==> config.mk <==
export PLATFORM = ihp-sg13g2
export DESIGN_NAME = modulo_controle_jogo
export DESIGN_NICKNAME = d
export VERILOG_FILES = /design/src/rtl/modulo_controle_jogo.sv
export SDC_FILE = /design/constraint.sdc
export NUM_CORES = 1
export LEC_CHECK = 0
export BUFFER_PORTS_ARGS = -buffer_cell sg13g2_buf_2
export CORE_MARGIN = 17
export CORE_UTILIZATION = 61
export CTS_CLUSTER_DIAMETER = 100
export CTS_CLUSTER_SIZE = 7
export DETAILED_ROUTE_END_ITERATION = 8
export MAX_ROUTING_LAYER = Metal4
export PLACE_DENSITY = 0.95
export SYNTH_ARGS = -nofsm -noshare
export SYNTH_HDL_FRONTEND = slang
export SYNTH_SLANG_ARGS = --single-unit
==> constraint.sdc <==
create_clock -name clk -period 4.5 [get_ports clk]
set_input_delay 0.675 -clock clk [delete_from_list [all_inputs] [get_ports clk]]
set_output_delay 0.675 -clock clk [all_outputs]
set_load 0.05 [all_outputs]
==> src/rtl/modulo_controle_jogo.sv <==
// Naval-battle game sequencer: button debounce, placement/attack phase control,
// attack cursor, shot evaluation against the position matrix, and win/loss tracking.
module modulo_controle_jogo #(
    parameter int DEB_CYCLES = 50000,
    parameter int HIT_TARGET = 9,
    parameter int MAX_SHOTS  = 20
) (
    input  logic        clk,
    input  logic        clr,
    input  logic        button_count,
    input  logic        button_confirmation,
    input  logic [1:0]  mode,
    input  logic [34:0] m_po,
    output logic        po_load,
    output logic [34:0] m_at,
    output logic [34:0] m_hit,
    output logic [2:0]  cursor_row,
    output logic [2:0]  cursor_col,
    output logic [1:0]  status,
    output logic [4:0]  shots,
    output logic [3:0]  hits,
    output logic        game_over,
    output logic        win
);
    // state  | meaning
    // IDLE   | mode 00: board and counters held cleared
    // PLACE  | ship placement; confirm pulses po_load
    // AIM    | cursor moves on count, confirm fires a shot
    // CHECK  | evaluate the latched cell, update matrices/counters
    // RESULT | decide win, loss or keep aiming
    // OVER   | game ended; buttons ignored until mode 00
    typedef enum logic [2:0] {S_IDLE, S_PLACE, S_AIM, S_CHECK, S_RESULT, S_OVER} state_t;

    localparam int                DEB_W    = $clog2(DEB_CYCLES + 1);
    localparam logic [DEB_W-1:0]  DEB_LOAD = DEB_W'(DEB_CYCLES - 1);
    localparam logic [3:0]        HIT_MAX  = 4'(HIT_TARGET);
    localparam logic [4:0]        SHOT_MAX = 5'(MAX_SHOTS);

    // index 0 = count button, index 1 = confirm button
    logic [1:0]            sync1_q, sync2_q, deb_q, deb_d, press_q, press_d;
    logic [1:0][DEB_W-1:0] cnt_q, cnt_d;

    always_comb begin
        deb_d = deb_q;
        cnt_d = cnt_q;
        for (int i = 0; i < 2; i++) begin
            cnt_d[i] = DEB_LOAD;
            if (sync2_q[i] != deb_q[i]) begin
                if (cnt_q[i] == '0) deb_d[i] = sync2_q[i];
                else                cnt_d[i] = cnt_q[i] - 1'b1;
            end
        end
        press_d = deb_q & ~deb_d;
    end

    always_ff @(posedge clk or posedge clr) begin
        if (clr) begin
            sync1_q <= 2'b11;
            sync2_q <= 2'b11;
            deb_q   <= 2'b11;
            cnt_q   <= {2{DEB_LOAD}};
            press_q <= 2'b00;
        end else begin
            sync1_q <= {button_confirmation, button_count};
            sync2_q <= sync1_q;
            deb_q   <= deb_d;
            cnt_q   <= cnt_d;
            press_q <= press_d;
        end
    end

    state_t      state_q, state_d;
    logic [34:0] m_at_q, m_at_d, m_hit_q, m_hit_d;
    logic [2:0]  row_q, row_d, col_q, col_d;
    logic [1:0]  status_q, status_d;
    logic [4:0]  shots_q, shots_d;
    logic [3:0]  hits_q, hits_d;
    logic [5:0]  shot_idx_q, shot_idx_d;
    logic        po_load_q, po_load_d, game_over_q, game_over_d, win_q, win_d;
    logic [5:0]  cur_bit;
    logic        pulse_cnt, pulse_conf;

    assign pulse_conf = press_q[1];
    assign pulse_cnt  = press_q[0] & ~press_q[1];
    assign cur_bit    = 6'd34 - (6'd5 * {3'b000, row_q} + {3'b000, col_q});

    always_comb begin
        state_d     = state_q;
        m_at_d      = m_at_q;
        m_hit_d     = m_hit_q;
        row_d       = row_q;
        col_d       = col_q;
        status_d    = status_q;
        shots_d     = shots_q;
        hits_d      = hits_q;
        shot_idx_d  = shot_idx_q;
        game_over_d = game_over_q;
        win_d       = win_q;
        po_load_d   = 1'b0;

        if (state_q == S_IDLE) begin
            m_at_d      = '0;
            m_hit_d     = '0;
            row_d       = '0;
            col_d       = '0;
            status_d    = '0;
            shots_d     = '0;
            hits_d      = '0;
            game_over_d = 1'b0;
            win_d       = 1'b0;
        end

        // mode 00 aborts from anywhere, including mid-shot
        if (mode == 2'b00) begin
            state_d = S_IDLE;
        end else begin
            case (state_q)
                S_IDLE: begin
                    if (mode == 2'b01)      state_d = S_PLACE;
                    else if (mode == 2'b10) state_d = S_AIM;
                end
                S_PLACE: begin
                    if (mode == 2'b10)                    state_d = S_AIM;
                    else if (mode == 2'b01 && pulse_conf) po_load_d = 1'b1;
                end
                S_AIM: begin
                    if (mode == 2'b01) begin
                        state_d = S_PLACE;
                    end else if (mode == 2'b10) begin
                        if (pulse_conf) begin
                            shot_idx_d = cur_bit;
                            state_d    = S_CHECK;
                        end else if (pulse_cnt) begin
                            if (row_q == 3'd6) begin
                                row_d = 3'd0;
                                col_d = (col_q == 3'd4) ? 3'd0 : col_q + 3'd1;
                            end else begin
                                row_d = row_q + 3'd1;
                            end
                        end
                    end
                end
                S_CHECK: begin
                    if (m_at_q[shot_idx_q]) begin
                        status_d = 2'b11;
                    end else begin
                        m_at_d[shot_idx_q] = 1'b1;
                        shots_d = (shots_q == SHOT_MAX) ? shots_q : shots_q + 5'd1;
                        if (m_po[shot_idx_q]) begin
                            m_hit_d[shot_idx_q] = 1'b1;
                            hits_d   = (hits_q == HIT_MAX) ? hits_q : hits_q + 4'd1;
                            status_d = 2'b10;
                        end else begin
                            status_d = 2'b01;
                        end
                    end
                    state_d = S_RESULT;
                end
                S_RESULT: begin
                    if (hits_q == HIT_MAX) begin
                        game_over_d = 1'b1;
                        win_d       = 1'b1;
                        state_d     = S_OVER;
                    end else if (shots_q == SHOT_MAX) begin
                        game_over_d = 1'b1;
                        win_d       = 1'b0;
                        state_d     = S_OVER;
                    end else begin
                        state_d = S_AIM;
                    end
                end
                S_OVER:  state_d = S_OVER;
                default: state_d = S_IDLE;
            endcase
        end
    end

    always_ff @(posedge clk or posedge clr) begin
        if (clr) begin
            state_q     <= S_IDLE;
            m_at_q      <= '0;
            m_hit_q     <= '0;
            row_q       <= '0;
            col_q       <= '0;
            status_q    <= '0;
            shots_q     <= '0;
            hits_q      <= '0;
            shot_idx_q  <= '0;
            po_load_q   <= 1'b0;
            game_over_q <= 1'b0;
            win_q       <= 1'b0;
        end else begin
            state_q     <= state_d;
            m_at_q      <= m_at_d;
            m_hit_q     <= m_hit_d;
            row_q       <= row_d;
            col_q       <= col_d;
            status_q    <= status_d;
            shots_q     <= shots_d;
            hits_q      <= hits_d;
            shot_idx_q  <= shot_idx_d;
            po_load_q   <= po_load_d;
            game_over_q <= game_over_d;
            win_q       <= win_d;
        end
    end

    assign po_load    = po_load_q;
    assign m_at       = m_at_q;
    assign m_hit      = m_hit_q;
    assign cursor_row = row_q;
    assign cursor_col = col_q;
    assign status     = status_q;
    assign shots      = shots_q;
    assign hits       = hits_q;
    assign game_over  = game_over_q;
    assign win        = win_q;
endmodule

; After elaboration in Yosys (flattened, before gate mapping)
; Cells that the tools add are included.
[totals]
reg_bits = 139
input_bits = 41
output_inout_bits = 90
word_cells = 141
[op_classes]
add_sub_neg = 8
mul = 1
n_lt_le_gt_ge = 2
eq_ne = 17
n_mux = 79
bitwise = 8
n_reduce_logical = 8
[op_table]
columns = op, count
row1 = 2-to-1 mux 35 bit, 9
row2 = 2-to-1 mux 3 bit, 25
row3 = OR 35 bit, 2
row4 = 2-to-1 mux 16 bit, 4
row5 = zero test 16 bit, 2
row6 = "subtractor 16 x 1 -> 16 bit, second input constant", 2
row7 = 2-to-1 mux 5 bit, 5
row8 = 2-to-1 mux 4 bit, 6
row9 = 2-to-1 mux 1 bit, 21
row10 = case mux 3 bit (6 select lines), 1
row11 = binary-select mux 1 bit (select 6 bit), 2
row12 = "== test 3 bit, second input constant", 4
row13 = "!= test 4 bit, second input constant", 3
row14 = 2-to-1 mux 2 bit, 5
row15 = "less-than comparator 6 x 7 -> 1 bit, second input constant", 1
row16 = "adder 3 x 1 -> 3 bit, second input constant", 2
row17 = adder 6 x 3 -> 6 bit, 1
row18 = demux 1 bit (select 6 bit), 1
row19 = "== test 3 x 2 -> 1 bit, second input constant", 2
row20 = "greater-or-equal comparator 6 x 1 -> 1 bit, second input constant", 1
row21 = "multiplier 3 x 3 -> 6 bit, first input constant", 1
row22 = "subtractor 6 bit, first input constant", 1
row23 = "adder 5 x 1 -> 5 bit, second input constant", 1
row24 = "== test 5 bit, second input constant", 1
row25 = 16 further kinds, 20

; Logic depth before layout (Yosys ltp)
; Gate-level depths: netlist of the first run.
[logic_depth]
depth_word = 9
ltp_mapped = 12

; Worst setup path after synthesis of the first run
; No wires, ideal clock.
[synth_path]
kind = in2reg
start = in mode[1]
end = reg hits_q[2] (netlist: hits[2])
setup_ns = 0.118
t_arrival_ns = 1.771
required_ns = 4.382
setup_slack_ns = 2.611
path_stages = 10
path_cell_list = buf_1 > nor2_1 > or3_1 > a221oi_1 > nand3_1 > nor2_1 > buf_2 > buf_8 > nand4_1 > mux2_1
[synth_between]
elab_chain_len = 2
word_cells_on_any_way = 3
classes_between = 1 x eq/ne / 1 x mux / 1 x reduce/logical
[synth_rtl]
columns = item, line_no
row1 = start: declaration, 12  ; input logic [1:0] mode,
row2 = zero test 2 bit *, 114  ; if (mode == 2'b00) begin
row3 = != test 5 bit (no source line) / 2-to-1 mux 4 bit (equally long branches), --
row4 = end signal: assignment, 200  ; hits_q <= hits_d;
row5 = end: declaration, 77  ; logic [3:0] hits_q, hits_d;
; Mark *: on every way between the ends. The rest lies on a longest branch, timed or not.
; A chain may end at the register's enable or synchronous reset.

; Final worst setup path of the first run
[layout_path]
start = reg shot_idx_q[0]
end = reg m_hit_q[19] (netlist: m_hit[19])
[layout_between]
elab_chain_len = 9
word_cells_on_any_way = 14
classes_between = 2 x order compare / 10 x mux / 1 x bitwise / 1 x reduce/logical
[layout_rtl]
columns = item, line_no
row1 = start: declaration, 78  ; logic [5:0] shot_idx_q, shot_idx_d;
row2 = start signal: assignment, 201  ; shot_idx_q <= shot_idx_d;
row3 = less-than comparator 6 x 7 -> 1 bit (not written as such) / greater-or-equal comparator 6 x 1 -> 1 bit (equally long branches), 150  ; m_hit_d[shot_idx_q] = 1'b1;
row4 = logical AND 1 bit (not written as such), 150
row5 = 2-to-1 mux 1 bit (not written as such), 150
row6 = demux 1 bit (select 6 bit), 150
row7 = OR 35 bit (no source line), --
row8 = 2-to-1 mux 35 bit, 149  ; if (m_po[shot_idx_q]) begin
row9 = 2-to-1 mux 35 bit *, 144  ; if (m_at_q[shot_idx_q]) begin
row10 = 2-to-1 mux 35 bit *, 117  ; case (state_q)
row11 = 2-to-1 mux 35 bit *, 114
row12 = via m_hit_d[19], 73  ; logic [34:0] m_at_q, m_at_d, m_hit_q, m_hit_d;
row13 = end signal: assignment, 195  ; m_hit_q <= m_hit_d;
row14 = end: declaration, 73
; Mark *: on every way through the listed nets, which the timed path passes. The rest lies on a longest branch. The select of a mux whose other input is x is not followed.

==> results of run 1 <==
[placed cells by master (no fill, tap or decap), types with 12 or more instances in the layout]
cell type  synthesis  layout
buf_8              4      33
dfrbpq_1         139     139
nand3_1           23      23
xor2_1            15      15
a21oi_1           22      22
o21ai_1          106     106
and2_1            12      12
buf_1             34      76
buf_16             0      16
nand2_1          108     108
mux2_1            31      31
xnor2_1           18      18
nand2b_1          15      15
nor2_1            55      55
nor2b_1           23      23
buf_2             14     130
inv_1             26      37
[area by class of cell]
class / count / share of cell area [%]
Multi-Input combinational cell: 514 / 33.5
Sequential cell: 139 / 44.2
Clock buffer: 49 / 9.76
Timing Repair Buffer: 206 / 11.2
Inverter: 27 / 0.966
Clock inverter: 11 / 0.389
[registers in the layout, indices dropped and copies added (netlist names)]
name        count
cnt_q          32
cursor_col      3
cursor_row      3
deb_q           2
game_over       1
hits            4
m_at           35
m_hit          35
po_load         1
press_q         2
shot_idx_q      6
shots           5
state_q         3
status          2
sync1_q         2
sync2_q         2
win             1
[where the power goes]
group          internal, mW  switching (mW)
combinational         0.133           0.334
sequential             1.74          0.0368
clock                  1.06           0.474
total                  2.93           0.845
[per-layer routing]
layer | part of all wire [%] | wire length (um) | track usage (%) | up-vias
Metal1 | - | - | - | 3016
Metal2 | 47 | 15800 | 36.4 | 3304
Metal3 | 40 | 13600 | 19.9 | 595
Metal4 | 13 | 4290 | 2.92 | 0
Metal5 | 0 | 0 | - | -
[per-stage QoR]
step	hold slack (ps)	util, %	std cells
after CTS	191	76.8	946
after detailed placement	184	69.0	886
after global placement	185	69.0	886
after global routing	201	76.8	946
after floorplan	184	-	738
final	191	76.8	946
[worst reg2reg max path, stage by stage (launching register included)]
cell and delay (ps):
dfrbpq_1 270, buf_1 200, buf_1 200, buf_1 190, and2_1 120, mux4_1 200, a221oi_1 100, o21ai_1 120
nor2_1 260, buf_1 240, nand3_1 470, o21ai_1 250
[logic make-up after synthesis]
| family | count (synthesis) | synth area share (%) |
|---|---|---|
| AOI/OAI and AO/OA | 153 | 11.6 |
| xor gates and xnor gates | 33 | 3.78 |
| buffers and inverters | 85 | 5.56 |
| DFF | 139 | 53.7 |
| muxes | 35 | 5.50 |
| and+or+nand+nor | 293 | 19.8 |
[worst paths after layout]
path / end / slack (ps) / cells after the start / from
setup reg to reg: m_hit[19]$_DFF_PP0_ / 1700 / 11 / shot_idx_q[0]$_DFFE_PP0P_
hold reg to reg: sync2_q[1]$_DFF_PP1_ / 190 / 0 / sync1_q[1]$_DFF_PP1_
setup / recovery: m_hit[19]$_DFF_PP0_ / 1700 / 11 / shot_idx_q[0]$_DFFE_PP0P_
min in group asynchronous: press_q[0]$_DFF_PP0_ / 640 / 2 / clr
max in group asynchronous: m_at[23]$_DFF_PP0_ / 2600 / 7 / clr
hold / removal: sync2_q[1]$_DFF_PP1_ / 190 / 0 / sync1_q[1]$_DFF_PP1_
==> impl_metrics.json, run 1 <==
{
  "status": "complete, but fails checks",
  "violations": "max-fanout violations",
  "clkLatencyLatePin_ps": 370,
  "synth_nets": 779,
  "finalHoldViolations": 0,
  "finalMaxSlewViolations": 0,
  "synthToLayoutAreaGrowth_pct": 21.6,
  "grt_pass1_wl_um": 51000,
  "tns_ps": 0,
  "wire_per_inst_um": 35.6,
  "slew_headroom_pct": 77.9,
  "dp_hpwl_um": 20900,
  "powerDensity_nw_per_um2": 245,
  "yosysUniqueCellTypes": 38,
  "rsz0062_at_grt": "false",
  "multi_input_area_um2": 5160,
  "tapCellCount": 0,
  "yosysSeqAreaShare_pct": 53.7,
  "cp.required_ps": 4700,
  "crit_buf_inv": 4,
  "synth_area_per_cell_um2": 17.2,
  "ff_latch_area_um2": 6810,
  "cts_hold_buf": 0,
  "cts-htree-levels": 5,
  "critPathMaxFanout": 8,
  "worst_ir_drop_vdd_mv": 2.92,
  "crit_type": "reg -> reg",
  "cp-end-kind": "flop",
  "yosysWarnings": 1,
  "cts_num_sinks": 139,
  "cts-root-buf": "buf_8",
  "cts.repair.resized": 0,
  "cts_buffers": 49,
  "fanout_violations": 1,
  "grt_max_degree": 17,
  "grt_pass1_vias": 6754,
  "cts_setup_buffers": 0,
  "crit_chain": "buf_1 -> buf_1 -> buf_1 -> and2_1 -> mux4_1 -> a221oi_1 -> o21ai_1 -> nor2_1 -> buf_1 -> nand3_1 -> o21ai_1",
  "slowest_stage": "nand3_1",
  "n_antenna_cell": 0,
  "die-area_um2": 31700,
  "dpl-instance-area_um2": 13800,
  "drt-initial-drc-count": 759,
  "cp_slowest_stage_delay_ps": 470,
  "yosysMostFrequentCell": "dfrbpq_1",
  "synth_common_cells": "dfrbpq_1, nand2_1, o21ai_1",
  "setup_ws_ps": 1700,
  "via_per_inst": 7.31,
  "cp_top_family": "simple AND/OR/NAND/NOR gates",
  "core-area_um2": 20100,
  "leakagePower_nw": 434,
  "portBuffers": 130,
  "place_ws_ps": 2010,
  "fin_nets": 978,
  "synth_seq_cells": 139,
  "drv_cap": 0,
  "final-setup-viol-count": 0,
  "gp_congestion": 0.641,
  "yosys_most_used_dff": "dfrbpq_1",
  "min_path_type": "reg -> reg",
  "finalCritPeriodShare_pct": 62.2,
  "path_common_cell": "buf_1",
  "synthCells": 738,
  "synth_top_area_cell": "dfrbpq_1",
  "netlist_area_um2": 12700,
  "antenna_found_initial": 0,
  "detail-route-antenna-nets": 0,
  "die_x_um": 178,
  "p_total_mw": 3.78,
  "rows": 37,
  "period_needed_ps": 2800,
  "synth_top_area_share_pct": 53.7,
  "vias": 6915,
  "grtUsageTotal_pct": 19.7,
  "worst_pin_slew_ps": 555,
  "overflow": 0,
  "pin_count": 131,
  "fin_skew_ps": 8.91,
  "fmax_mhz": 357,
  "synth_area_leaders": "dfrbpq_1, o21ai_1, nand2_1, mux2_1, nor2_1",
  "drive_gt1_share_pct": 20.3,
  "startpoint_type": "flop",
  "cts_tree": "done",
  "clk_path_buf_depth": 3,
  "drt_wl_total_um": 33700,
  "clkTransAtPathRegs_ps": 30,
  "route.detailed.drc": 0,
  "nFillCells": 706,
  "die_y_um": 178,
  "initial_utilization_pct": 63.1,
  "drt-pass1-iter-count": 5,
  "arrival_ps": 3000,
  "fin_area_um2": 15400
}
(Power assumes the default switching activity.)
==> inputs of run 2 (changes only) <==
CORE_UTILIZATION = 51   (was 61)
PLACE_DENSITY = 0.88   (was 0.95)
clock period = 2.3 ns   (was 4.5 ns; I/O delays follow)
==> impl_metrics.json, run 2 (synthesized netlist as in run 1, its figures left out) <==
{
  "rr_endpoint": "m_at[25]$_DFF_PP0_",
  "cts_num_sinks": 139,
  "critPathLaunch": "shot_idx_q[0]$_DFFE_PP0P_",
  "drt_wl_total_um": 28400,
  "slew_headroom_pct": 75.0,
  "cts_setup_buffers": 0,
  "route.detailed.drc": 0,
  "worst_ir_drop_vdd_mv": 7.25,
  "final_cell_mix": "dfrbpq_1, buf_2, nand2_1",
  "layout_commonest_cell": "dfrbpq_1",
  "cts_hold_buf": 0,
  "final_core_util_pct": 63.7,
  "dp.cells": 896,
  "grt_max_degree": 17,
  "place_ws_ps": 329,
  "initial_utilization_pct": 52.1,
  "wire_per_inst_um": 29.7,
  "clkLatencyLatePin_ps": 360,
  "cts-root-buf": "buf_8",
  "startpoint_type": "flop",
  "cts_buffers": 49,
  "crit_chain": "buf_1 -> mux2_1 -> mux2_1 -> a221oi_1 -> nand3_1 -> nor2_1 -> buf_1 -> nand3_1 -> buf_2 -> o21ai_1",
  "arrival_ps": 2300,
  "overflow": 0,
  "finalCritPeriodShare_pct": 90.5,
  "hold_slack_ps": 91.0,
  "leakagePower_nw": 672,
  "status": "complete, but fails checks",
  "dpl-instance-area_um2": 13900,
  "fanout_violations": 1,
  "crit_type": "reg -> reg",
  "grt_pass1_wl_um": 43500,
  "period_needed_ps": 2080,
  "finalHoldViolations": 0,
  "gp_congestion": 0.612,
  "crit_end": "m_at[25]$_DFF_PP0_",
  "detail-route-antenna-nets": 0,
  "critPathMaxFanout": 7,
  "clk_path_buf_depth": 3,
  "cp.required_ps": 2520,
  "worst_pin_slew_ps": 628,
  "p_total_mw": 7.25,
  "finalMaxSlewViolations": 0,
  "grt_pass1_vias": 6222,
  "fin_skew_ps": 6.51,
  "powerDensity_nw_per_um2": 468,
  "setup_ws_ps": 220,
  "final-setup-viol-count": 0,
  "regToRegStartpoint": "shot_idx_q[0]$_DFFE_PP0P_",
  "drv_cap": 0,
  "ff2ff_setup_slack_ps": 220,
  "pin_count": 131,
  "fin_nets": 988,
  "grtUsageTotal_pct": 14.2,
  "violations": "max-fanout violations",
  "cts.repair.resized": 0,
  "final_cells": 956,
  "fmax_mhz": 481,
  "reg2regPathDepth": 10,
  "cts-htree-levels": 5,
  "rsz0062_at_grt": "false",
  "portBuffers": 130,
  "die_y_um": 192,
  "cp-end-kind": "flop",
  "cts_tree": "done",
  "fin_area_um2": 15500,
  "clkTransAtPathRegs_ps": 20,
  "tapCellCount": 0,
  "n_antenna_cell": 0,
  "core-area_um2": 24300,
  "drive_gt1_share_pct": 20.5,
  "die_x_um": 192,
  "tns_ps": 0,
  "drt-pass1-iter-count": 4,
  "die-area_um2": 36700,
  "nFillCells": 1132,
  "antenna_found_initial": 0,
  "min_path_type": "in -> reg",
  "drt-initial-drc-count": 378,
  "synthToLayoutAreaGrowth_pct": 22.3,
  "rows": 41,
  "via_per_inst": 6.57,
  "dp_hpwl_um": 20500,
  "vias": 6277,
  "slowest_stage": "dfrbpq_1",
  "cp_slowest_stage_delay_ps": 250
}
[run 2: worst min path at each step]
stage                                     from  cells past startpoint              endpoint
after floorplan           sync1_q[0]$_DFF_PP1_                      0  sync2_q[0]$_DFF_PP1_
after global routing              button_count                      2  sync1_q[0]$_DFF_PP1_
after CTS                         button_count                      2  sync1_q[0]$_DFF_PP1_
after global placement    sync1_q[0]$_DFF_PP1_                      0  sync2_q[0]$_DFF_PP1_
final                             button_count                      2  sync1_q[0]$_DFF_PP1_
after detailed placement  sync1_q[1]$_DFF_PP1_                      0  sync2_q[1]$_DFF_PP1_
[run 2: critical path, delay by kind of cell (launching register included)]
kind            cells  cell delay, ps
buf+inv             3             570
simple gates        3             530
mux                 2             320
compound gates      2             270
flops               1             250
[run 2: layer usage]
| metal | GRT usage (%) | wire length (um) | vias to the layer above |
|---|---|---|---|
| Metal5 | - | 0 | - |
| Metal3 | 14.8 | 11500 | 270 |
| Metal1 | - | - | 3065 |
| Metal2 | 27.0 | 15200 | 2942 |
| Metal4 | 0.632 | 1700 | 0 |
[run 2: layout make-up]
type                    count  area [um2]  area share, %
multi-input cells         514        5160           33.3
clock inverters            11        59.9          0.387
flip-flops and latches    139        6810           44.0
clock buffers              49        1500           9.71
repair buffers            216        1810           11.7
inverters                  27         151          0.972
[run 2: power breakdown]
group | internal [mW] | switching, mW
registers | 3.40 | 0.0629
clock network | 2.07 | 0.869
logic | 0.267 | 0.579
total | 5.74 | 1.51
